File: src/rtl/div_pkg.sv
// Shared types and constants for the sequential signed divider.
package div_pkg;

   localparam int DIV_WIDTH_DEF = 4;

   typedef enum logic [1:0] {
      IDLE = 2'd0,
      RUN  = 2'd1,
      FIX  = 2'd2,
      DONE = 2'd3
   } div_state_t;

endpackage

File: src/rtl/twos_negate.sv
// Two's-complement negation and absolute value of a WIDTH-bit value.
// The magnitude of the most-negative value comes out as 2^(WIDTH-1),
// which is correct when the result is read as unsigned.
module twos_negate #(
   parameter int WIDTH = 4
) (
   input  logic [WIDTH-1:0] x,
   output logic [WIDTH-1:0] neg,
   output logic [WIDTH-1:0] abs
);

   assign neg = ~x + WIDTH'(1);
   assign abs = x[WIDTH-1] ? neg : x;

endmodule

File: src/rtl/booth_divider.sv
// Sequential signed divider: non-restoring shift/add-subtract loop on
// operand magnitudes, one quotient bit per clock, followed by a single
// correction/sign-fix cycle. Truncating quotient, remainder takes the
// dividend's sign. start/busy/done handshake toward the controller.
module booth_divider
   import div_pkg::*;
#(
   parameter int WIDTH = DIV_WIDTH_DEF
) (
   input  logic             clk,
   input  logic             rst,
   input  logic             start,
   input  logic [WIDTH-1:0] M,
   input  logic [WIDTH-1:0] Q,
   output logic             busy,
   output logic             done,
   output logic [WIDTH-1:0] quot,
   output logic [WIDTH-1:0] rem,
   output logic             dbz,
   output logic             ovf
);

   localparam int CNT_W = $clog2(WIDTH + 1);

   // state and datapath registers
   div_state_t         state_q, state_d;
   logic [WIDTH:0]     a_q, a_d;          // signed partial remainder
   logic [WIDTH-1:0]   qr_q, qr_d;        // dividend magnitude shifting into quotient
   logic [WIDTH-1:0]   mabs_q, mabs_d;    // divisor magnitude
   logic [CNT_W-1:0]   cnt_q, cnt_d;
   logic               sq_q, sq_d;        // dividend sign
   logic               sm_q, sm_d;        // divisor sign
   logic               ovfc_q, ovfc_d;    // most-negative / -1 case pending
   logic [WIDTH-1:0]   quot_q, quot_d;
   logic [WIDTH-1:0]   rem_q, rem_d;
   logic               dbz_q, dbz_d;
   logic               ovf_q, ovf_d;
   logic               busy_q, busy_d;
   logic               done_q, done_d;

   // combinational helpers
   logic [WIDTH-1:0]   q_neg_s, q_abs_s;
   logic [WIDTH-1:0]   m_neg_s, m_abs_s;
   logic [WIDTH-1:0]   quot_neg_s, quot_abs_unused;
   logic [WIDTH-1:0]   rem_neg_s, rem_abs_unused;
   logic [WIDTH-1:0]   rem_mag_s;
   logic [WIDTH:0]     a_sh_s;
   logic [WIDTH:0]     m_ext_s;
   logic [WIDTH:0]     a_next_s;
   logic               q_mn_s;
   logic               m_neg1_s;

   twos_negate #(.WIDTH(WIDTH)) u_abs_q (
      .x   (Q),
      .neg (q_neg_s),
      .abs (q_abs_s)
   );

   twos_negate #(.WIDTH(WIDTH)) u_abs_m (
      .x   (M),
      .neg (m_neg_s),
      .abs (m_abs_s)
   );

   twos_negate #(.WIDTH(WIDTH)) u_neg_quot (
      .x   (qr_q),
      .neg (quot_neg_s),
      .abs (quot_abs_unused)
   );

   twos_negate #(.WIDTH(WIDTH)) u_neg_rem (
      .x   (rem_mag_s),
      .neg (rem_neg_s),
      .abs (rem_abs_unused)
   );

   // the most-negative value is the only nonzero value equal to its own negation
   assign q_mn_s   = Q[WIDTH-1] & (q_neg_s == Q);
   // -1 is the only value whose negation is +1
   assign m_neg1_s = (m_neg_s == WIDTH'(1));

   // one non-restoring step and the final remainder correction
   always_comb begin
      a_sh_s  = {a_q[WIDTH-1:0], qr_q[WIDTH-1]};
      m_ext_s = {1'b0, mabs_q};
      if (a_q[WIDTH]) begin
         a_next_s  = a_sh_s + m_ext_s;
         rem_mag_s = a_q[WIDTH-1:0] + mabs_q;
      end else begin
         a_next_s  = a_sh_s - m_ext_s;
         rem_mag_s = a_q[WIDTH-1:0];
      end
   end

   // next-state and datapath update
   always_comb begin
      state_d = state_q;
      a_d     = a_q;
      qr_d    = qr_q;
      mabs_d  = mabs_q;
      cnt_d   = cnt_q;
      sq_d    = sq_q;
      sm_d    = sm_q;
      ovfc_d  = ovfc_q;
      quot_d  = quot_q;
      rem_d   = rem_q;
      dbz_d   = dbz_q;
      ovf_d   = ovf_q;

      case (state_q)
         IDLE, DONE: begin
            if (start) begin
               sq_d   = Q[WIDTH-1];
               sm_d   = M[WIDTH-1];
               qr_d   = q_abs_s;
               mabs_d = m_abs_s;
               ovfc_d = q_mn_s & m_neg1_s;
               a_d    = '0;
               cnt_d  = '0;
               if (M == '0) begin
                  state_d = DONE;
                  quot_d  = {WIDTH{1'b1}};
                  rem_d   = Q;
                  dbz_d   = 1'b1;
                  ovf_d   = 1'b0;
               end else begin
                  state_d = RUN;
                  dbz_d   = 1'b0;
                  ovf_d   = 1'b0;
               end
            end else begin
               state_d = IDLE;
            end
         end
         RUN: begin
            a_d   = a_next_s;
            qr_d  = {qr_q[WIDTH-2:0], ~a_next_s[WIDTH]};
            cnt_d = cnt_q + CNT_W'(1);
            if (cnt_q == CNT_W'(WIDTH - 1)) begin
               state_d = FIX;
            end else begin
               state_d = RUN;
            end
         end
         FIX: begin
            a_d     = {1'b0, rem_mag_s};
            state_d = DONE;
            if (ovfc_q) begin
               quot_d = {1'b1, {(WIDTH-1){1'b0}}};
               rem_d  = '0;
               ovf_d  = 1'b1;
            end else begin
               quot_d = (sq_q ^ sm_q) ? quot_neg_s : qr_q;
               rem_d  = sq_q ? rem_neg_s : rem_mag_s;
               ovf_d  = 1'b0;
            end
         end
         default: begin
            state_d = IDLE;
         end
      endcase

      busy_d = (state_d == RUN) || (state_d == FIX);
      done_d = (state_d == DONE);
   end

   // state/datapath registers with synchronous reset
   always_ff @(posedge clk) begin
      if (rst) begin
         state_q <= IDLE;
         a_q     <= '0;
         qr_q    <= '0;
         mabs_q  <= '0;
         cnt_q   <= '0;
         sq_q    <= 1'b0;
         sm_q    <= 1'b0;
         ovfc_q  <= 1'b0;
         quot_q  <= '0;
         rem_q   <= '0;
         dbz_q   <= 1'b0;
         ovf_q   <= 1'b0;
         busy_q  <= 1'b0;
         done_q  <= 1'b0;
      end else begin
         state_q <= state_d;
         a_q     <= a_d;
         qr_q    <= qr_d;
         mabs_q  <= mabs_d;
         cnt_q   <= cnt_d;
         sq_q    <= sq_d;
         sm_q    <= sm_d;
         ovfc_q  <= ovfc_d;
         quot_q  <= quot_d;
         rem_q   <= rem_d;
         dbz_q   <= dbz_d;
         ovf_q   <= ovf_d;
         busy_q  <= busy_d;
         done_q  <= done_d;
      end
   end

   assign busy = busy_q;
   assign done = done_q;
   assign quot = quot_q;
   assign rem  = rem_q;
   assign dbz  = dbz_q;
   assign ovf  = ovf_q;

endmodule
File: config.mk
export PLATFORM = asap7
export DESIGN_NAME = booth_divider
export DESIGN_NICKNAME = d
export VERILOG_FILES = /design/src/rtl/div_pkg.sv /design/src/rtl/twos_negate.sv /design/src/rtl/booth_divider.sv
export SDC_FILE = /design/constraint.sdc
export NUM_CORES = 1
export LEC_CHECK = 0
export BUFFER_PORTS_ARGS = -buffer_cell BUFx2_ASAP7_75t_R
export CAP_MARGIN = 10
export CORE_MARGIN = 1.5
export CORE_UTILIZATION = 50
export CORNER = WC
export DETAILED_ROUTE_END_ITERATION = 12
export PLACE_DENSITY = 0.71
export SLEW_MARGIN = 20
export SYNTH_ARGS = -nofsm -noshare
export SYNTH_HDL_FRONTEND = slang
export SYNTH_SLANG_ARGS = --single-unit
File: constraint.sdc
# times in ps, capacitances in fF
create_clock -name clk -period 740 [get_ports clk]
set_clock_uncertainty 20 [all_clocks]
set_input_delay 148 -clock clk [delete_from_list [all_inputs] [get_ports clk]]
set_output_delay 148 -clock clk [all_outputs]
set_load 2 [all_outputs]
File: asap7_excerpts/config.mk
# From asap7/config.mk (excerpt)
# A value set with ?= is a default, which the design's own settings replace.
export DONT_USE_CELLS          = *x1p*_ASAP7* *xp*_ASAP7*
export DONT_USE_CELLS          += SDF* ICG*
export IO_PLACER_H             ?= M4
export IO_PLACER_V             ?= M5
export PLACE_DENSITY ?= 0.60
export MIN_ROUTING_LAYER       ?= M2
export MIN_CLK_ROUTING_LAYER   ?= M4
export MAX_ROUTING_LAYER       ?= M7
File: asap7_excerpts/tech.lef
# From asap7/lef/asap7_tech_1x_201209.lef (excerpt)
LAYER M1
  TYPE ROUTING ;
  DIRECTION VERTICAL ;
  PITCH 0.036 ;
  WIDTH 0.018 ;
END M1
LAYER M2
  TYPE ROUTING ;
  DIRECTION HORIZONTAL ;
  WIDTH 0.018 ;
  PITCH 0.045 0.036 ;
END M2
LAYER M3
  TYPE ROUTING ;
  DIRECTION VERTICAL ;
  PITCH 0.036 ;
  WIDTH 0.018 ;
END M3
LAYER M4
  TYPE ROUTING ;
  DIRECTION HORIZONTAL ;
  PITCH 0.048 ;
  WIDTH 0.024 ;
END M4
LAYER M5
  TYPE ROUTING ;
  DIRECTION VERTICAL ;
  PITCH 0.048 ;
  WIDTH 0.024 ;
END M5
LAYER M6
  TYPE ROUTING ;
  DIRECTION HORIZONTAL ;
  PITCH 0.064 ;
  WIDTH 0.032 ;
END M6
LAYER M7
  TYPE ROUTING ;
  DIRECTION VERTICAL ;
  PITCH 0.064 ;
  WIDTH 0.032 ;
  TYPE ROUTING ;
  DIRECTION VERTICAL ;
END M7
# From asap7/lef/asap7sc7p5t_28_R_1x_220121a.lef (excerpt)
SITE asap7sc7p5t
  CLASS CORE ;
  SIZE 0.054 BY 0.270 ;
END asap7sc7p5t
File: asap7_excerpts/setRC.tcl
# From asap7/setRC.tcl (excerpt)
# Resistance in kohm and capacitance in fF, per um of wire. Final timing uses extracted values instead.
set_layer_rc -layer M2 -resistance 4.62311E-02 -capacitance 1.84542E-01
set_layer_rc -layer M3 -resistance 3.63251E-02 -capacitance 1.53955E-01
set_layer_rc -layer M4 -resistance 2.03083E-02 -capacitance 1.89434E-01
set_layer_rc -layer M5 -resistance 1.93005E-02 -capacitance 1.71593E-01
set_layer_rc -layer M6 -resistance 1.18619E-02 -capacitance 1.76146E-01
set_layer_rc -layer M7 -resistance 1.25311E-02 -capacitance 1.47030E-01
set_wire_rc -signal -resistance 3.23151E-02 -capacitance 1.73323E-01
set_wire_rc -clock -resistance 5.13971E-02 -capacitance 1.44549E-01
File: asap7_excerpts/cells.lib
/* Excerpt of the cell library that the flow read, with its values unchanged. Cells: for some kinds
   of gate, the type with the most instances after synthesis of the first run. It also covers part
   of the worst setup path after layout of the first run. Some of that path's arcs have their delay
   table, in full. Where several tables fit an arc's edges, the slowest sets its delay; tables that
   set no delay on this path are left out. The other tables are samples, cut to their first index
   points. All files have the units and conditions of the first. Everything else is left out. */
/* asap7/lib/NLDM/asap7sc7p5t_INVBUF_RVT_SS_nldm_220122.lib.gz */
library (asap7sc7p5t_INVBUF_RVT_SS_nldm_211120) {
  delay_model : table_lookup;
  capacitive_load_unit (1,ff);
  leakage_power_unit : "1pW";
  time_unit : "1ps";
  voltage_unit : "1V";
  nom_temperature : 100;
  nom_voltage : 0.63;
  operating_conditions (PVT_0P63V_100C) {
    process : 1;
    temperature : 100;
    voltage : 0.63;
  }
  cell (BUFx2_ASAP7_75t_R) {
    area : 0.0729;
    leakage_power () {
      value : 1885.9;
    }
    pin (Y) {
      direction : output;
      function : "A";
    }
    pin (A) {
      direction : input;
      capacitance : 0.5065;
      rise_capacitance : 0.5065;
      fall_capacitance : 0.506375;
    }
  }
  cell (INVx1_ASAP7_75t_R) {
    area : 0.04374;
    leakage_power () {
      value : 707.158;
    }
    pin (Y) {
      direction : output;
      function : "!A";
    }
    pin (A) {
      direction : input;
      capacitance : 0.578766;
      rise_capacitance : 0.578766;
      fall_capacitance : 0.578112;
    }
  }
}
/* asap7/lib/NLDM/asap7sc7p5t_OA_RVT_SS_nldm_211120.lib.gz */
library (asap7sc7p5t_OA_RVT_SS_nldm_211120) {
  lu_table_template (delay_template_7x7_x1) {
    variable_1 : input_net_transition;
    variable_2 : total_output_net_capacitance;
  }
  cell (OA211x2_ASAP7_75t_R) {
    area : 0.11664;
    pin (Y) {
      direction : output;
      function : "(A1 * B * C) + (A2 * B * C)";
      timing () {
        related_pin : "A2";
        timing_sense : positive_unate;
        timing_type : combinational;
        cell_rise (delay_template_7x7_x1) {
          index_1 ("5, 10, 20, 40, 80, 160, 320");
          index_2 ("1.44, 2.88, 5.76, 11.52, 23.04, 46.08, 92.16");
          values ( \
            "37.2844, 43.7591, 54.6589, 74.1348, 111.435, 185.298, 332.682", \
            "38.6386, 45.1171, 56.013, 75.4973, 112.799, 186.667, 334.032", \
            "41.541, 48.0157, 58.9054, 78.4, 115.705, 189.584, 336.954", \
            "47.8231, 54.2805, 65.1626, 84.6515, 121.968, 195.848, 343.224", \
            "58.3375, 64.9339, 75.8598, 95.3524, 132.721, 206.547, 353.871", \
            "72.3161, 79.0523, 90.2397, 109.89, 147.56, 221.516, 368.843", \
            "91.0032, 98.3797, 109.835, 129.669, 167.146, 241.379, 388.786" \
          );
        }
      }
    }
    pin (A1) {
      direction : input;
      capacitance : 0.452518;
      rise_capacitance : 0.450054;
      fall_capacitance : 0.452518;
    }
    pin (A2) {
      direction : input;
      capacitance : 0.481403;
      rise_capacitance : 0.481403;
      fall_capacitance : 0.480953;
    }
    pin (B) {
      direction : input;
      capacitance : 0.364942;
      rise_capacitance : 0.364942;
      fall_capacitance : 0.359935;
    }
    pin (C) {
      direction : input;
      capacitance : 0.375156;
      rise_capacitance : 0.375156;
      fall_capacitance : 0.368269;
    }
  }
}
/* asap7/lib/NLDM/asap7sc7p5t_SEQ_RVT_SS_nldm_220123.lib */
library (asap7sc7p5t_SEQ_RVT_SS_nldm_220123) {
  lu_table_template (delay_template_7x7) {
    variable_1 : input_net_transition;
    variable_2 : total_output_net_capacitance;
  }
  power_lut_template (passive_power_template_7x1) {
    variable_1 : input_transition_time;
  }
  cell (DFFHQNx1_ASAP7_75t_R) {
    area : 0.2916;
    leakage_power () {
      value : 3148.24;
    }
    pin (QN) {
      direction : output;
      function : "IQN";
      timing () {
        related_pin : "CLK";
        timing_sense : non_unate;
        timing_type : rising_edge;
        cell_fall (delay_template_7x7) {
          index_1 ("5, 10, 20, 40, 80, 160, 320");
          index_2 ("0.72, 1.44, 2.88, 5.76, 11.52, 23.04, 46.08");
          values ( \
            "68.9433, 77.2515, 90.3294, 109.369, 140.568, 197.644, 309.42", \
            "70.7562, 79.0601, 92.1511, 111.196, 142.39, 199.458, 311.233", \
            "74.375, 82.6789, 95.7604, 114.813, 145.952, 203.077, 314.854", \
            "81.2066, 89.5065, 102.591, 121.647, 152.842, 209.916, 321.694", \
            "91.8459, 100.137, 113.216, 132.27, 163.476, 220.554, 332.333", \
            "106.723, 115.02, 128.135, 147.19, 178.431, 235.508, 347.295", \
            "127.73, 135.986, 149.019, 168.13, 199.333, 256.593, 368.331" \
          );
        }
      }
    }
    pin (CLK) {
      direction : input;
      capacitance : 0.446638;
      rise_capacitance : 0.446567;
      fall_capacitance : 0.446638;
      internal_power () {
        when : "(!D * !QN)";
        fall_power (passive_power_template_7x1) {
          index_1 ("5, 10");
          values ( \
            "0.451302, 0.449199" \
          );
        }
      }
    }
    pin (D) {
      direction : input;
      capacitance : 0.524726;
      rise_capacitance : 0.524726;
      fall_capacitance : 0.518657;
    }
    ff (IQN,IQNN) {
      clocked_on : "CLK";
      next_state : "!D";
    }
  }
}
/* asap7/lib/NLDM/asap7sc7p5t_SIMPLE_RVT_SS_nldm_211120.lib.gz */
library (asap7sc7p5t_SIMPLE_RVT_SS_nldm_211120) {
  lu_table_template (delay_template_7x7_x1) {
    variable_1 : input_net_transition;
    variable_2 : total_output_net_capacitance;
  }
  power_lut_template (power_template_7x7_x1) {
    variable_1 : input_transition_time;
    variable_2 : total_output_net_capacitance;
  }
  cell (NAND2x1_ASAP7_75t_R) {
    area : 0.08748;
    leakage_power () {
      value : 1019.9;
    }
    pin (Y) {
      direction : output;
      function : "(!A) + (!B)";
    }
    pin (A) {
      direction : input;
      capacitance : 0.924899;
      rise_capacitance : 0.924899;
      fall_capacitance : 0.89242;
    }
    pin (B) {
      direction : input;
      capacitance : 0.924444;
      rise_capacitance : 0.924352;
      fall_capacitance : 0.924444;
    }
  }
  cell (XNOR2x2_ASAP7_75t_R) {
    area : 0.16038;
    leakage_power () {
      value : 3279.96;
    }
    pin (Y) {
      direction : output;
      function : "(A * B) + (!A * !B)";
      internal_power () {
        related_pin : "B";
        when : "!A";
        rise_power (power_template_7x7_x1) {
          index_1 ("5, 10");
          index_2 ("1.44, 2.88");
          values ( \
            "0.379542, 0.384957", \
            "0.376069, 0.38137" \
          );
        }
      }
    }
    pin (A) {
      direction : input;
      capacitance : 0.902191;
      rise_capacitance : 0.901377;
      fall_capacitance : 0.902191;
    }
    pin (B) {
      direction : input;
      capacitance : 0.858791;
      rise_capacitance : 0.858791;
      fall_capacitance : 0.773648;
    }
  }
  cell (XOR2x2_ASAP7_75t_R) {
    area : 0.16038;
    pin (Y) {
      direction : output;
      function : "(A * !B) + (!A * B)";
      timing () {
        related_pin : "A";
        timing_sense : negative_unate;
        timing_type : combinational;
        when : "B";
        cell_rise (delay_template_7x7_x1) {
          index_1 ("5, 10, 20, 40, 80, 160, 320");
          index_2 ("1.44, 2.88, 5.76, 11.52, 23.04, 46.08, 92.16");
          values ( \
            "47.5605, 53.5612, 63.8942, 82.9844, 120.149, 194.052, 341.592", \
            "49.1874, 55.1275, 65.463, 84.6079, 121.832, 195.676, 343.227", \
            "52.5122, 58.5064, 68.843, 87.9281, 125.101, 199.002, 346.553", \
            "58.6494, 64.6361, 74.9699, 94.0631, 131.24, 205.132, 352.692", \
            "67.591, 73.5733, 83.9488, 103.033, 140.192, 214.093, 361.64", \
            "80.065, 86.0556, 96.3892, 115.474, 152.555, 226.491, 374.028", \
            "97.1441, 103.199, 113.57, 132.699, 169.881, 243.663, 391.264" \
          );
        }
      }
    }
    pin (A) {
      direction : input;
      capacitance : 0.847255;
      rise_capacitance : 0.783507;
      fall_capacitance : 0.847255;
    }
    pin (B) {
      direction : input;
      capacitance : 0.901156;
      rise_capacitance : 0.901156;
      fall_capacitance : 0.893152;
    }
  }
}
Cells and area after synthesis of the first run, for the excerpt's cell types
{"cell_type": "INVx1", "n": 34, "area_um2": 1.487}
{"cell_type": "DFFHQNx1", "n": 33, "area_um2": 9.623}
{"cell_type": "NAND2x1", "n": 20, "area_um2": 1.750}
{"cell_type": "BUFx2", "n": 20, "area_um2": 1.458}
{"cell_type": "XNOR2x2", "n": 19, "area_um2": 3.047}
{"cell_type": "OA211x2", "n": 14, "area_um2": 1.633}
{"cell_type": "XOR2x2", "n": 3, "area_um2": 0.481}
{"cell_type": "types not in the excerpt (27)", "n": 114, "area_um2": 12.160}
{"cell_type": "total", "n": 257, "area_um2": 31.639}

Slew, load and delay along the final worst setup path of the first run
With extracted wires. A load is pins plus wire; the timer also models wire resistance, so a delay can differ from the table's value at that load.
{"block": "layout_path_start", "kind": "flip-flop to flip-flop", "launch_clk_at_ps": 79.5}
{"cell_type": "DFFHQNx1", "arc": "CLK to QN", "edges": "rise to fall", "input_wire_delay_ps": 0.0, "in_slew_ps": 55.0, "output_load_fF": 2.77, "arc_delay_ps": 105.5}
{"cell_type": "INVx1", "arc": "A to Y", "edges": "fall to rise", "input_wire_delay_ps": 0.1, "in_slew_ps": 54.1, "output_load_fF": 3.46, "arc_delay_ps": 45.3}
{"cell_type": "XNOR2x2", "arc": "A to Y", "edges": "rise to fall", "input_wire_delay_ps": 0.2, "in_slew_ps": 61.5, "output_load_fF": 2.10, "arc_delay_ps": 69.4}
{"cell_type": "FAx1", "arc": "B to CON", "edges": "fall to rise", "input_wire_delay_ps": 0.2, "in_slew_ps": 22.7, "output_load_fF": 2.54, "arc_delay_ps": 60.1}
{"cell_type": "INVx1", "arc": "A to Y", "edges": "rise to fall", "input_wire_delay_ps": 0.0, "in_slew_ps": 114.4, "output_load_fF": 2.00, "arc_delay_ps": 42.5}
{"cell_type": "AO221x1", "arc": "A2 to Y", "edges": "fall to fall", "input_wire_delay_ps": 0.1, "in_slew_ps": 47.6, "output_load_fF": 0.42, "arc_delay_ps": 50.8}
{"cell_type": "OA211x2", "arc": "B to Y", "edges": "fall to fall", "input_wire_delay_ps": 0.0, "in_slew_ps": 17.6, "output_load_fF": 0.93, "arc_delay_ps": 54.6}
{"cell_type": "MAJx2", "arc": "C to Y", "edges": "fall to fall", "input_wire_delay_ps": 0.1, "in_slew_ps": 21.4, "output_load_fF": 2.53, "arc_delay_ps": 50.0}
{"cell_type": "XOR2x2", "arc": "A to Y", "edges": "fall to rise", "input_wire_delay_ps": 0.2, "in_slew_ps": 26.5, "output_load_fF": 0.57, "arc_delay_ps": 50.9}
{"cell_type": "OA211x2", "arc": "A2 to Y", "edges": "rise to rise", "input_wire_delay_ps": 0.0, "in_slew_ps": 13.9, "output_load_fF": 0.56, "arc_delay_ps": 35.8}
{"block": "layout_capture", "arrival_time_ps": 645.2, "t_required_ps": 785.2, "setup_slack_ps": 140.0}

==> results of run 1 <==
cell type report:
cell class / instances / share of cell area, %
clock buffer: 8 / 3.54
sequential: 33 / 28.1
multi-input combinational: 164 / 53.8
inverter: 35 / 4.52
tap: 58 / 4.94
timing repair buffer: 24 / 5.11
critical path: cells and delay by family, from the launching register on:
family / cells / cell delay [ps]
compound gates: 3 / 141
buf+inv: 2 / 88
xor+xnor: 2 / 120
flops: 1 / 105
fa+ha+maj: 2 / 110
placed cells by master (no fill, tap or decap), drive strengths merged:
master and n:
XNOR2 21, OAI22 1, AOI21 2, NOR2 14, AND3 8, OA21 10
OR4 1, AND2 12, AO31 1, AO221 3, BUF 32, FA 4
DFFHQN 33, OR5 2, AND4 4, OAI21 3, XOR2 3, AOI211 1
OA211 14, OR3 11, MAJ 3, OR2 4, NAND3 1, AO22 1
INV 35, NAND2 20, AO21 17, OA222 2, AO32 1
sequential cells by signal, summed over array words and instances, names as in the netlist:
| signal | flops |
|---|---|
| a_q | 5 |
| mabs_q | 4 |
| qr_q | 4 |
| quot | 4 |
| rem | 4 |
| cnt_q | 3 |
| state_q | 2 |
| busy | 1 |
| dbz | 1 |
| done | 1 |
| ovf | 1 |
| ovfc_q | 1 |
| sm_q | 1 |
| sq_q | 1 |
power by group:
group / leakage, nW / internal, mW / total [mW] / switching (mW)
combinational: 304 / 0.0172 / 0.0308 / 0.0133
sequential: 88.0 / 0.0449 / 0.0486 / 0.00355
clock: 23.1 / 0.0248 / 0.0404 / 0.0155
per-layer routing:
layer  vias to the layer above  share of wire (%)
M3                          90                 47
M1                         840                  -
M2                        1089                 42
M5                           0                2.1
M4                          11                8.6
M6                           0                  0
M7                           -                  0
per-stage QoR:
step	cell area, um^2	cells	power [mW]
global placement	33.0	314	0.0810
floorplan	31.6	257	0.0788
global route	34.2	322	0.123
CTS	34.2	322	0.120
finish	34.2	322	0.120
detailed placement	33.0	314	0.0812
final timing paths:
kind              endpoint  slack (ps)  cells after the start      start
setup / recovery   qr_q[0]         140                      9  mabs_q[1]
hold / removal     quot[0]          65                      1    quot[0]
setup reg to reg   qr_q[0]         140                      9  mabs_q[1]
hold reg to reg    quot[0]          65                      1    quot[0]
kinds of logic after synthesis:
group	share of synthesized area (%)
AO/OA/AOI/OAI	20.0
flip-flops	30.4
AND/OR/NAND/NOR	22.1
buffers and inverters	11.4
adder cells (fa/ha/maj)	3.82
XOR/XNOR	12.3
==> report_table.html, run 1 <==
<table>
<tr><th>Metric</th><th>Value</th></tr>
<tr><th colspan="2">Clocking</th></tr>
<tr><td>Clock buffers created by TritonCTS</td><td>5</td></tr>
<tr><td>Post_cts resized</td><td>0</td></tr>
<tr><td># H-tree levels</td><td>2</td></tr>
<tr><td>TritonCTS clock tree</td><td>built</td></tr>
<tr><td>Maximum buffer depth of the clock tree</td><td>2</td></tr>
<tr><td>Clock-pin slew of the registers on the worst-case setup and hold paths</td><td>55 ps</td></tr>
<tr><td>Root buffer cell</td><td>BUFx2</td></tr>
<tr><td>Number of setup buffers added after CTS</td><td>0</td></tr>
<tr><td>Worst-Skew Late Latency</td><td>80 ps</td></tr>
<tr><td>Quantity of hold-fixing buffers added after cts</td><td>0</td></tr>
<tr><td>Clock Sink Count</td><td>33</td></tr>
<tr><th colspan="2">Yosys</th></tr>
<tr><td>Total of flip-flops plus latches after synthesis</td><td>33</td></tr>
<tr><td>Commonest cells in the netlist</td><td>INVx1 (34), DFFHQNx1 (33), BUFx2 (20), NAND2x1 (20), XNOR2x2 (19)</td></tr>
<tr><td>Cell accounting for the most synthesized area</td><td>DFFHQNx1</td></tr>
<tr><td>Netlist cell types</td><td>34</td></tr>
<tr><td>Warnings, synthesis</td><td>1</td></tr>
<tr><td>Synthesized area</td><td>31.6 um^2</td></tr>
<tr><td>Area share of the largest cell type after synthesis</td><td>30.4%</td></tr>
<tr><td>Main area contributors after synthesis</td><td>DFFHQNx1 (30%), XNOR2x2 (9.6%), NAND2x1 (5.5%), OA211x2 (5.2%), AO21x1 (4.7%)</td></tr>
<tr><td>Per-instance average area after synthesis</td><td>0.123 um^2</td></tr>
<tr><td>Number of instances in the synthesized netlist</td><td>257</td></tr>
<tr><td>Dominant synthesized flop cell</td><td>DFFHQNx1</td></tr>
<tr><td>Post-synth ARST share</td><td>0%</td></tr>
<tr><td>Syn nets</td><td>272</td></tr>
<tr><td>Sequential cell area fraction in the yosys report</td><td>30.4%</td></tr>
<tr><td>Cell with the most instances after synthesis</td><td>INVx1</td></tr>
<tr><th colspan="2">Final layout</th></tr>
<tr><td>Antenna cell count</td><td>0</td></tr>
<tr><td>Register area</td><td>9.62 um^2</td></tr>
<tr><td>Layout-stage area growth over the synthesis result</td><td>8.16%</td></tr>
<tr><td># nets final</td><td>278</td></tr>
<tr><td>Fraction of layout instances using a drive strength above 1</td><td>38.3%</td></tr>
<tr><td>Final core utilization</td><td>55.1%</td></tr>
<tr><td>Fill cell instance count of the final layout</td><td>343</td></tr>
<tr><td>Area of the multi-input gates</td><td>18.4 um^2</td></tr>
<tr><th colspan="2">Worst setup path</th></tr>
<tr><td>Biggest fanout along the worst timing path</td><td>3</td></tr>
<tr><td>Endpoint kind of the worst setup timing path</td><td>register</td></tr>
<tr><td>Master of the slowest instance on the critical path</td><td>DFFHQNx1</td></tr>
<tr><td>Data required, critical path</td><td>785 ps</td></tr>
<tr><td>Data arrival time at the worst-slack endpoint</td><td>645 ps</td></tr>
<tr><td>Kind of critical path</td><td>register to register</td></tr>
<tr><td>Ordered cell list for the critical path</td><td>INVx1, XNOR2x2, FAx1, INVx1, AO221x1, OA211x2, MAJx2, XOR2x2, OA211x2</td></tr>
<tr><td>Critical path launch point type</td><td>register</td></tr>
<tr><td>Largest stage delay, worst path</td><td>105 ps</td></tr>
<tr><th colspan="2">Routing</th></tr>
<tr><td>Via count</td><td>2030</td></tr>
<tr><td>Via density</td><td>6.30</td></tr>
<tr><td>Total DRC errors in the routed layout</td><td>0</td></tr>
<tr><td>Total wire length after detailed routing</td><td>535 um</td></tr>
<tr><td>Avg WL per Cell</td><td>1.66 um</td></tr>
<tr><td>Routed wl M4</td><td>46 um</td></tr>
<tr><td>DRT iter0 DRCs</td><td>61</td></tr>
<tr><td>Drt pass-1 iters</td><td>3</td></tr>
<tr><td>Antenna Nets Post-Route</td><td>0</td></tr>
<tr><td>Total M3 wirelength after detailed routing</td><td>250 um</td></tr>
<tr><td>Total routed wire length on the M2 layer</td><td>226 um</td></tr>
<tr><th colspan="2">Power</th></tr>
<tr><td>Static Leak</td><td>415 nW</td></tr>
<tr><td>Worst VDD drop</td><td>1.06 mV</td></tr>
<tr><td>Power per cell area</td><td>3500 nW/um^2</td></tr>
<tr><th colspan="2">Global routing</th></tr>
<tr><td>M4 track demand over resource</td><td>1.62%</td></tr>
<tr><td>Global-route total usage across every layer</td><td>5.60%</td></tr>
<tr><td>Most congested layer reported by global routing</td><td>M2</td></tr>
<tr><td>Vias in the first global route</td><td>1863</td></tr>
<tr><td>First-pass GRT wire length</td><td>883 um</td></tr>
<tr><td>Largest net degree at the start of global routing</td><td>21</td></tr>
<tr><td>Global Route M2 Usage</td><td>13.3%</td></tr>
<tr><td>Remaining global-route overflow</td><td>0</td></tr>
<tr><td>GR Layer Usage M3</td><td>10.6%</td></tr>
<tr><th colspan="2">Timing</th></tr>
<tr><td>Maximum frequency from static timing analysis</td><td>1670 MHz</td></tr>
<tr><td>Period utilisation layout</td><td>81.1%</td></tr>
<tr><td>Final worst path period need</td><td>600 ps</td></tr>
<tr><td>Max-slew violation total from the final report</td><td>0</td></tr>
<tr><td>Setup TNS</td><td>0 ps</td></tr>
<tr><td>Final-layout worst hold slack</td><td>65.2 ps</td></tr>
<tr><td>RSZ-0062 raised after global routing</td><td>false</td></tr>
<tr><td>Number of failing setup endpoints in the final timing report</td><td>0</td></tr>
<tr><td>Final WS setup</td><td>140 ps</td></tr>
<tr><td>Final hold vios</td><td>0</td></tr>
<tr><td>Slew at the pin with the worst max-slew slack</td><td>194 ps</td></tr>
<tr><td>Max-slew headroom at the worst pin</td><td>39.4%</td></tr>
<tr><th colspan="2">Floorplanning</th></tr>
<tr><td>Cell row count</td><td>29</td></tr>
<tr><td>Die boundary height</td><td>11.0 um</td></tr>
<tr><td>Number of placed I/O pins</td><td>23</td></tr>
<tr><td>Initial cell density of the core</td><td>50.9%</td></tr>
<tr><td>Placeable core region</td><td>62.2 um^2</td></tr>
<tr><td>Die boundary width</td><td>11.0 um</td></tr>
<tr><td>Die outline area</td><td>120 um^2</td></tr>
<tr><th colspan="2">Worst hold path</th></tr>
<tr><td>Type of the most critical hold path</td><td>register to register</td></tr>
<tr><th colspan="2">Run status</th></tr>
<tr><td>Run status</td><td>completed</td></tr>
<tr><th colspan="2">Job</th></tr>
<tr><td>Count of max-cap constraint violations</td><td>0</td></tr>
<tr><th colspan="2">Placement</th></tr>
<tr><td>Detailed-placement wirelength estimate</td><td>400 um</td></tr>
<tr><td>Total of buffers placed on input and output ports</td><td>22</td></tr>
<tr><td>Final Wtd Congestion</td><td>0.527</td></tr>
<tr><td>Pre-CTS setup slack</td><td>140 ps</td></tr>
</table>
Note: power is estimated with default switching activity, not from simulation.
==> run 2, diff against run 1 <==
clock period = 580 ps   (was 740 ps; I/O delays follow)
==> report_table.html, run 2 (synthesis gave the netlist of run 1 again) <==
<table>
<tr><th>Metric</th><th>Value</th></tr>
<tr><th colspan="2">Run status</th></tr>
<tr><td>Run status</td><td>completed</td></tr>
<tr><th colspan="2">Routing</th></tr>
<tr><td>Via count</td><td>2072</td></tr>
<tr><td>Drt pass-1 iters</td><td>3</td></tr>
<tr><td>Avg WL per Cell</td><td>1.68 um</td></tr>
<tr><td>Total wire length after detailed routing</td><td>557 um</td></tr>
<tr><td>Total M3 wirelength after detailed routing</td><td>264 um</td></tr>
<tr><td>Total DRC errors in the routed layout</td><td>0</td></tr>
<tr><td>Routed wl M4</td><td>46 um</td></tr>
<tr><td>Total routed wire length on the M2 layer</td><td>236 um</td></tr>
<tr><td>DRT iter0 DRCs</td><td>59</td></tr>
<tr><td>Via density</td><td>6.26</td></tr>
<tr><td>Antenna Nets Post-Route</td><td>0</td></tr>
<tr><th colspan="2">Floorplanning</th></tr>
<tr><td>Die outline area</td><td>120 um^2</td></tr>
<tr><td>Number of placed I/O pins</td><td>23</td></tr>
<tr><td>Cell row count</td><td>29</td></tr>
<tr><td>Initial cell density of the core</td><td>50.9%</td></tr>
<tr><td>Die boundary width</td><td>11.0 um</td></tr>
<tr><td>Placeable core region</td><td>62.2 um^2</td></tr>
<tr><td>Die boundary height</td><td>11.0 um</td></tr>
<tr><th colspan="2">Worst hold path</th></tr>
<tr><td>Type of the most critical hold path</td><td>register to register</td></tr>
<tr><td>Depth of the worst hold-timing path</td><td>1</td></tr>
<tr><th colspan="2">Timing</th></tr>
<tr><td>Final hold vios</td><td>0</td></tr>
<tr><td>Period utilisation layout</td><td>95.4%</td></tr>
<tr><td>Maximum frequency from static timing analysis</td><td>1810 MHz</td></tr>
<tr><td>RSZ-0062 raised after global routing</td><td>false</td></tr>
<tr><td>Slew at the pin with the worst max-slew slack</td><td>204 ps</td></tr>
<tr><td>Max-slew violation total from the final report</td><td>0</td></tr>
<tr><td>Final-layout worst hold slack</td><td>64.5 ps</td></tr>
<tr><td>Number of failing setup endpoints in the final timing report</td><td>0</td></tr>
<tr><td>Max-slew headroom at the worst pin</td><td>36.3%</td></tr>
<tr><td>Final worst path period need</td><td>553 ps</td></tr>
<tr><th colspan="2">Worst setup path</th></tr>
<tr><td>Largest stage delay, worst path</td><td>94 ps</td></tr>
<tr><td>Length in cells of the worst reg-to-reg path</td><td>10</td></tr>
<tr><td>Biggest fanout along the worst timing path</td><td>3</td></tr>
<tr><td>Ordered cell list for the critical path</td><td>INVx2, AND2x4, XNOR2x2, FAx1, INVx1, AO221x1, OA211x2, MAJx2, XOR2x2, OA211x2</td></tr>
<tr><td>Data arrival time at the worst-slack endpoint</td><td>595 ps</td></tr>
<tr><td>Kind of critical path</td><td>register to register</td></tr>
<tr><td>Most repeated library cell on the critical path</td><td>OA211x2</td></tr>
<tr><td>Critical path launch point type</td><td>register</td></tr>
<tr><td>Master of the slowest instance on the critical path</td><td>DFFHQNx1</td></tr>
<tr><td>Data required, critical path</td><td>621 ps</td></tr>
<tr><td>Endpoint kind of the worst setup timing path</td><td>register</td></tr>
<tr><th colspan="2">Power</th></tr>
<tr><td>Power per cell area</td><td>3850 nW/um^2</td></tr>
<tr><td>Static Leak</td><td>414 nW</td></tr>
<tr><td>Worst VDD drop</td><td>0.751 mV</td></tr>
<tr><td>Overall power</td><td>0.132 mW</td></tr>
<tr><th colspan="2">Final layout</th></tr>
<tr><td># nets final</td><td>287</td></tr>
<tr><td>Final core utilization</td><td>55.3%</td></tr>
<tr><td>Cell Count, Final, Fillers Out</td><td>331</td></tr>
<tr><td>Commonest non-fill, non-tap cell in the layout</td><td>BUFx2</td></tr>
<tr><td>Largest register by flop count</td><td>a_q</td></tr>
<tr><td>Most frequent cells in the layout</td><td>BUFx2 (38), INVx1 (33), DFFHQNx1 (33)</td></tr>
<tr><td>Fill cell instance count of the final layout</td><td>334</td></tr>
<tr><td>Layout-stage area growth over the synthesis result</td><td>8.66%</td></tr>
<tr><td>Antenna cell count</td><td>0</td></tr>
<tr><td>Fraction of layout instances using a drive strength above 1</td><td>40.7%</td></tr>
<tr><td>Largest register FFs</td><td>5</td></tr>
<tr><th colspan="2">Clocking</th></tr>
<tr><td>TritonCTS clock tree</td><td>built</td></tr>
<tr><td>Worst-Skew Late Latency</td><td>78 ps</td></tr>
<tr><td>Maximum buffer depth of the clock tree</td><td>2</td></tr>
<tr><td>Clock buffers created by TritonCTS</td><td>5</td></tr>
<tr><td>Clock Sink Count</td><td>33</td></tr>
<tr><td>Root buffer cell</td><td>BUFx2</td></tr>
<tr><td># H-tree levels</td><td>2</td></tr>
<tr><td>Clock-pin slew of the registers on the worst-case setup and hold paths</td><td>50 ps</td></tr>
<tr><th colspan="2">Global routing</th></tr>
<tr><td>Vias in the first global route</td><td>1923</td></tr>
<tr><td>Remaining global-route overflow</td><td>0</td></tr>
<tr><td>First-pass GRT wire length</td><td>893 um</td></tr>
<tr><td>Largest net degree at the start of global routing</td><td>21</td></tr>
<tr><td>Global-route total usage across every layer</td><td>5.72%</td></tr>
<tr><th colspan="2">Job</th></tr>
<tr><td>Count of max-cap constraint violations</td><td>0</td></tr>
<tr><th colspan="2">Placement</th></tr>
<tr><td>Total of buffers placed on input and output ports</td><td>22</td></tr>
<tr><td>Final Wtd Congestion</td><td>0.522</td></tr>
<tr><td>Cell count after placement</td><td>323</td></tr>
<tr><td>Detailed-placement wirelength estimate</td><td>418 um</td></tr>
</table>
run 2: per-stage QoR:
stage	worst slack (ps)	setup TNS, ps	cell area, um^2
2_1_floorplan	-33.8	-33.8	31.8
6_report	26.7	0	34.4
3_3_place_gp	23.7	0	33.7
5_1_grt	5.28	0	34.4
4_1_cts	12.9	0	34.4
3_5_place_dp	19.4	0	33.7
run 2: area by class of cell:
cell class / count / area (um^2) / area share [%]
Sequential cell: 33 / 9.62 / 28.0
Inverter: 35 / 1.56 / 4.54
Clock inverter: 1 / 0.0729 / 0.212
Clock buffer: 7 / 0.554 / 1.61
Multi-Input combinational cell: 164 / 18.5 / 53.7
Tap cell: 58 / 1.69 / 4.92
Timing Repair Buffer: 33 / 2.42 / 7.04
run 2: where the power goes:
part           internal (mW)  switching, mW
Sequential            0.0573        0.00389
Clock                 0.0112         0.0182
Combinational         0.0230         0.0183
run 2: critical path: cells and delay by family, from the launching register on:
kind / cells / cell delay, ps
flip-flops: 1 / 94
buffers and inverters: 2 / 56
AND/OR/NAND/NOR: 1 / 28
adder cells (fa/ha/maj): 2 / 93
XOR/XNOR: 2 / 105
AO/OA/AOI/OAI: 3 / 140
run 2: worst paths after layout:
path | to | startpoint | slack, ps
max | qr_q[0] | mabs_q[0] | 27
min | quot[0] | quot[0] | 64
max reg2reg | qr_q[0] | mabs_q[0] | 27
min reg2reg | quot[0] | quot[0] | 64
run 2: per-layer routing:
metal / vias to the layer above / part of all wire [%] / GRT usage (%)
M1: 856 / - / -
M2: 1116 / 42 / 12.9
M3: 90 / 47 / 11.3
M4: 10 / 8.3 / 1.85
M5: 0 / 1.8 / 1.57
M6: 0 / 0 / 0
M7: - / 0 / 0
run 2: repair_timing:
item | CTS | global route
gates resized for setup | 0 | 1
setup buffers | 0 | 0
endpoints found under the setup margin | 0 | 1
hold buffers | 0 | 0
==> run 3, diff against run 2 <==
PLACE_DENSITY = 0.73   (was 0.71)
REMOVE_ABC_BUFFERS = 1   (was not set)
SKIP_LAST_GASP = 1   (was not set)
clock period = 474 ps   (was 580 ps; I/O delays follow)
==> report_table.html, run 3 (synthesis gave the netlist of run 1 again) <==
<table>
<tr><th>Metric</th><th>Value</th></tr>
<tr><th colspan="2">Clocking</th></tr>
<tr><td>Root buffer cell</td><td>BUFx2</td></tr>
<tr><td>Worst-Skew Late Latency</td><td>77 ps</td></tr>
<tr><td>TritonCTS clock tree</td><td>built</td></tr>
<tr><td>Clock Sink Count</td><td>33</td></tr>
<tr><td>Clock buffers created by TritonCTS</td><td>5</td></tr>
<tr><td># H-tree levels</td><td>2</td></tr>
<tr><td>Quantity of hold-fixing buffers added after cts</td><td>0</td></tr>
<tr><td>Maximum buffer depth of the clock tree</td><td>2</td></tr>
<tr><td>Clock-pin slew of the registers on the worst-case setup and hold paths</td><td>49 ps</td></tr>
<tr><th colspan="2">Final layout</th></tr>
<tr><td>Largest register FFs</td><td>5</td></tr>
<tr><td>Fraction of layout instances using a drive strength above 1</td><td>44.9%</td></tr>
<tr><td>Largest register by flop count</td><td>a_q</td></tr>
<tr><td>Layout-stage area growth over the synthesis result</td><td>13.6%</td></tr>
<tr><td>Final core utilization</td><td>57.8%</td></tr>
<tr><td>Post-route design area</td><td>35.9 um^2</td></tr>
<tr><td># nets final</td><td>306</td></tr>
<tr><td>Antenna cell count</td><td>0</td></tr>
<tr><td>Commonest non-fill, non-tap cell in the layout</td><td>BUFx2</td></tr>
<tr><td>Most frequent cells in the layout</td><td>BUFx2 (53), INVx1 (33), DFFHQNx1 (33)</td></tr>
<tr><td>Fill cell instance count of the final layout</td><td>341</td></tr>
<tr><th colspan="2">Worst setup path</th></tr>
<tr><td>Most repeated library cell on the critical path</td><td>XNOR2x2</td></tr>
<tr><td>Kind of critical path</td><td>register to register</td></tr>
<tr><td>Master of the slowest instance on the critical path</td><td>DFFHQNx1</td></tr>
<tr><td>Length in cells of the worst reg-to-reg path</td><td>11</td></tr>
<tr><td>Data required, critical path</td><td>511 ps</td></tr>
<tr><td>Biggest fanout along the worst timing path</td><td>2</td></tr>
<tr><td>Crit path buf inv count</td><td>3</td></tr>
<tr><td>Cell family contributing the most delay on the critical path</td><td>XOR/XNOR gates</td></tr>
<tr><td>Data arrival time at the worst-slack endpoint</td><td>579 ps</td></tr>
<tr><td>Critical path launch point type</td><td>register</td></tr>
<tr><td>Worst reg2reg path startpoint</td><td>mabs_q[0]</td></tr>
<tr><td>Endpoint kind of the worst setup timing path</td><td>register</td></tr>
<tr><td>Worst setup slack for register-to-register paths</td><td>-68 ps</td></tr>
<tr><td>Ordered cell list for the critical path</td><td>INVx1, AND2x2, XNOR2x2, FAx1, INVx1, BUFx2, FAx1, XNOR2x2, XNOR2x2, AO22x1, OA21x2</td></tr>
<tr><td>Endpoint of the lowest-slack register-to-register path</td><td>a_q[3]</td></tr>
<tr><td>Largest stage delay, worst path</td><td>90 ps</td></tr>
<tr><th colspan="2">Routing</th></tr>
<tr><td>Total wire length after detailed routing</td><td>584 um</td></tr>
<tr><td>Routed wl M4</td><td>56 um</td></tr>
<tr><td>Via count</td><td>2188</td></tr>
<tr><td>Via density</td><td>6.25</td></tr>
<tr><td>Avg WL per Cell</td><td>1.67 um</td></tr>
<tr><td>Total M3 wirelength after detailed routing</td><td>278 um</td></tr>
<tr><td>Total DRC errors in the routed layout</td><td>0</td></tr>
<tr><td>Top layer reached by signal wires</td><td>M5</td></tr>
<tr><td>Drt pass-1 iters</td><td>3</td></tr>
<tr><td>Total routed wire length on the M2 layer</td><td>236 um</td></tr>
<tr><td>Antenna Nets Post-Route</td><td>0</td></tr>
<tr><td>DRT iter0 DRCs</td><td>57</td></tr>
<tr><th colspan="2">Run status</th></tr>
<tr><td>Violated checks</td><td>setup timing</td></tr>
<tr><td>Run status</td><td>finished, violations left</td></tr>
<tr><th colspan="2">Power</th></tr>
<tr><td>Power per cell area</td><td>4590 nW/um^2</td></tr>
<tr><td>Static Leak</td><td>447 nW</td></tr>
<tr><td>Clock power share</td><td>21.5%</td></tr>
<tr><td>Worst VDD drop</td><td>1.17 mV</td></tr>
<tr><td>Proportion of total power due to net switching</td><td>30.3%</td></tr>
<tr><td>Portion of total power attributed to combinational logic</td><td>33.5%</td></tr>
<tr><td>Register share of total power</td><td>45.0%</td></tr>
<tr><td>P_sw</td><td>0.0500 mW</td></tr>
<tr><td>Int Pwr</td><td>0.115 mW</td></tr>
<tr><th colspan="2">Global routing</th></tr>
<tr><td>Remaining global-route overflow</td><td>0</td></tr>
<tr><td>Vias in the first global route</td><td>2046</td></tr>
<tr><td>Largest net degree at the start of global routing</td><td>16</td></tr>
<tr><td>Global-route total usage across every layer</td><td>6.18%</td></tr>
<tr><td>First-pass GRT wire length</td><td>965 um</td></tr>
<tr><th colspan="2">Timing</th></tr>
<tr><td>Final hold vios</td><td>0</td></tr>
<tr><td>Number of failing setup endpoints in the final timing report</td><td>7</td></tr>
<tr><td>Maximum frequency from static timing analysis</td><td>1850 MHz</td></tr>
<tr><td>Final WS setup</td><td>-68.0 ps</td></tr>
<tr><td>Slew at the pin with the worst max-slew slack</td><td>138 ps</td></tr>
<tr><td>Final-layout worst hold slack</td><td>50.5 ps</td></tr>
<tr><td>Period utilisation layout</td><td>114%</td></tr>
<tr><td>RSZ-0062 raised after global routing</td><td>true</td></tr>
<tr><td>Max-slew headroom at the worst pin</td><td>57.0%</td></tr>
<tr><td>Max-slew violation total from the final report</td><td>0</td></tr>
<tr><td>Final worst path period need</td><td>542 ps</td></tr>
<tr><th colspan="2">Placement</th></tr>
<tr><td>Total of buffers placed on input and output ports</td><td>22</td></tr>
<tr><td>Total cell area at the placement stage</td><td>35.0 um^2</td></tr>
<tr><td>Detailed-placement wirelength estimate</td><td>452 um</td></tr>
<tr><td>Final Wtd Congestion</td><td>0.537</td></tr>
<tr><th colspan="2">Floorplanning</th></tr>
<tr><td>Placeable core region</td><td>62.2 um^2</td></tr>
<tr><td>Initial cell density of the core</td><td>50.9%</td></tr>
<tr><td>Die boundary width</td><td>11.0 um</td></tr>
<tr><td>Number of placed I/O pins</td><td>23</td></tr>
<tr><td>Cell row count</td><td>29</td></tr>
<tr><td>Die outline area</td><td>120 um^2</td></tr>
<tr><td>Die boundary height</td><td>11.0 um</td></tr>
<tr><th colspan="2">Worst hold path</th></tr>
<tr><td>Startpoint of the lowest-slack hold path</td><td>Q[3]</td></tr>
<tr><td>Worst Hold Path EP</td><td>sq_q</td></tr>
<tr><td>Depth of the worst hold-timing path</td><td>2</td></tr>
<tr><td>Type of the most critical hold path</td><td>primary input to register</td></tr>
<tr><th colspan="2">Job</th></tr>
<tr><td>Count of max-cap constraint violations</td><td>0</td></tr>
</table>
## run 3: how the worst max path moves through the flow
stage | from | to | depth (start not counted)
2_1_floorplan | mabs_q[0] | qr_q[0] | 10
3_3_place_gp | mabs_q[0] | a_q[3] | 11
3_5_place_dp | mabs_q[0] | a_q[3] | 11
4_1_cts | mabs_q[0] | a_q[3] | 11
5_1_grt | mabs_q[0] | a_q[3] | 11
6_report | mabs_q[0] | a_q[3] | 11
## run 3: final cells by class
type	instances	area, um^2	share of cell area [%]
Multi-Input combinational cell	164	18.5	51.4
Sequential cell	33	9.62	26.8
Timing Repair Buffer	52	3.98	11.1
Tap cell	58	1.69	4.71
Inverter	35	1.56	4.34
Clock buffer	7	0.554	1.54
Clock inverter	1	0.0729	0.203
## run 3: timing repair
| action | 4_1_cts | 5_1_grt |
|---|---|---|
| gates resized for setup | 3 | 0 |
| setup endpoints to repair | 7 | 7 |
| setup buffers | 2 | 1 |
| pin swaps | 6 | 2 |
| hold endpoints to repair | 0 | 0 |
## run 3: power by group through the flow
stage / combinational, mW / clock (mW) / sequential [mW]
final: 0.0553 / 0.0355 / 0.0743
after CTS: 0.0550 / 0.0361 / 0.0743
after global routing: 0.0578 / 0.0384 / 0.0747
after global placement: 0.0541 / 0 / 0.0769
after floorplan: 0.0397 / 0 / 0.0788
after detailed placement: 0.0545 / 0 / 0.0769
## run 3: worst register-to-register path: cells and delay by family (launching register included)
family                     cells  stage delay [ps]
xor gates and xnor gates       3              160
DFF                            1               90
buffers and inverters          3               87
adders and majority gates      2               72
AOI/OAI and AO/OA              2               62
and+or+nand+nor                1               33
## run 3: metal layers
layer,global-route usage (%),up-vias
M1,-,894
M2,14.0,1188
M3,12.4,96
M4,1.69,10
M5,1.81,0
M6,0,0
M7,0,-
## run 3: stage by stage
step | std cells | setup TNS (ps) | setup slack [ps] | total power, mW
final | 350 | -277 | -68.0 | 0.165
after global routing | 350 | -377 | -86.4 | 0.171
after CTS | 349 | -277 | -62.5 | 0.165
after detailed placement | 339 | -301 | -62.5 | 0.131
after global placement | 339 | -265 | -56.1 | 0.131
after floorplan | 232 | -580 | -152 | 0.119
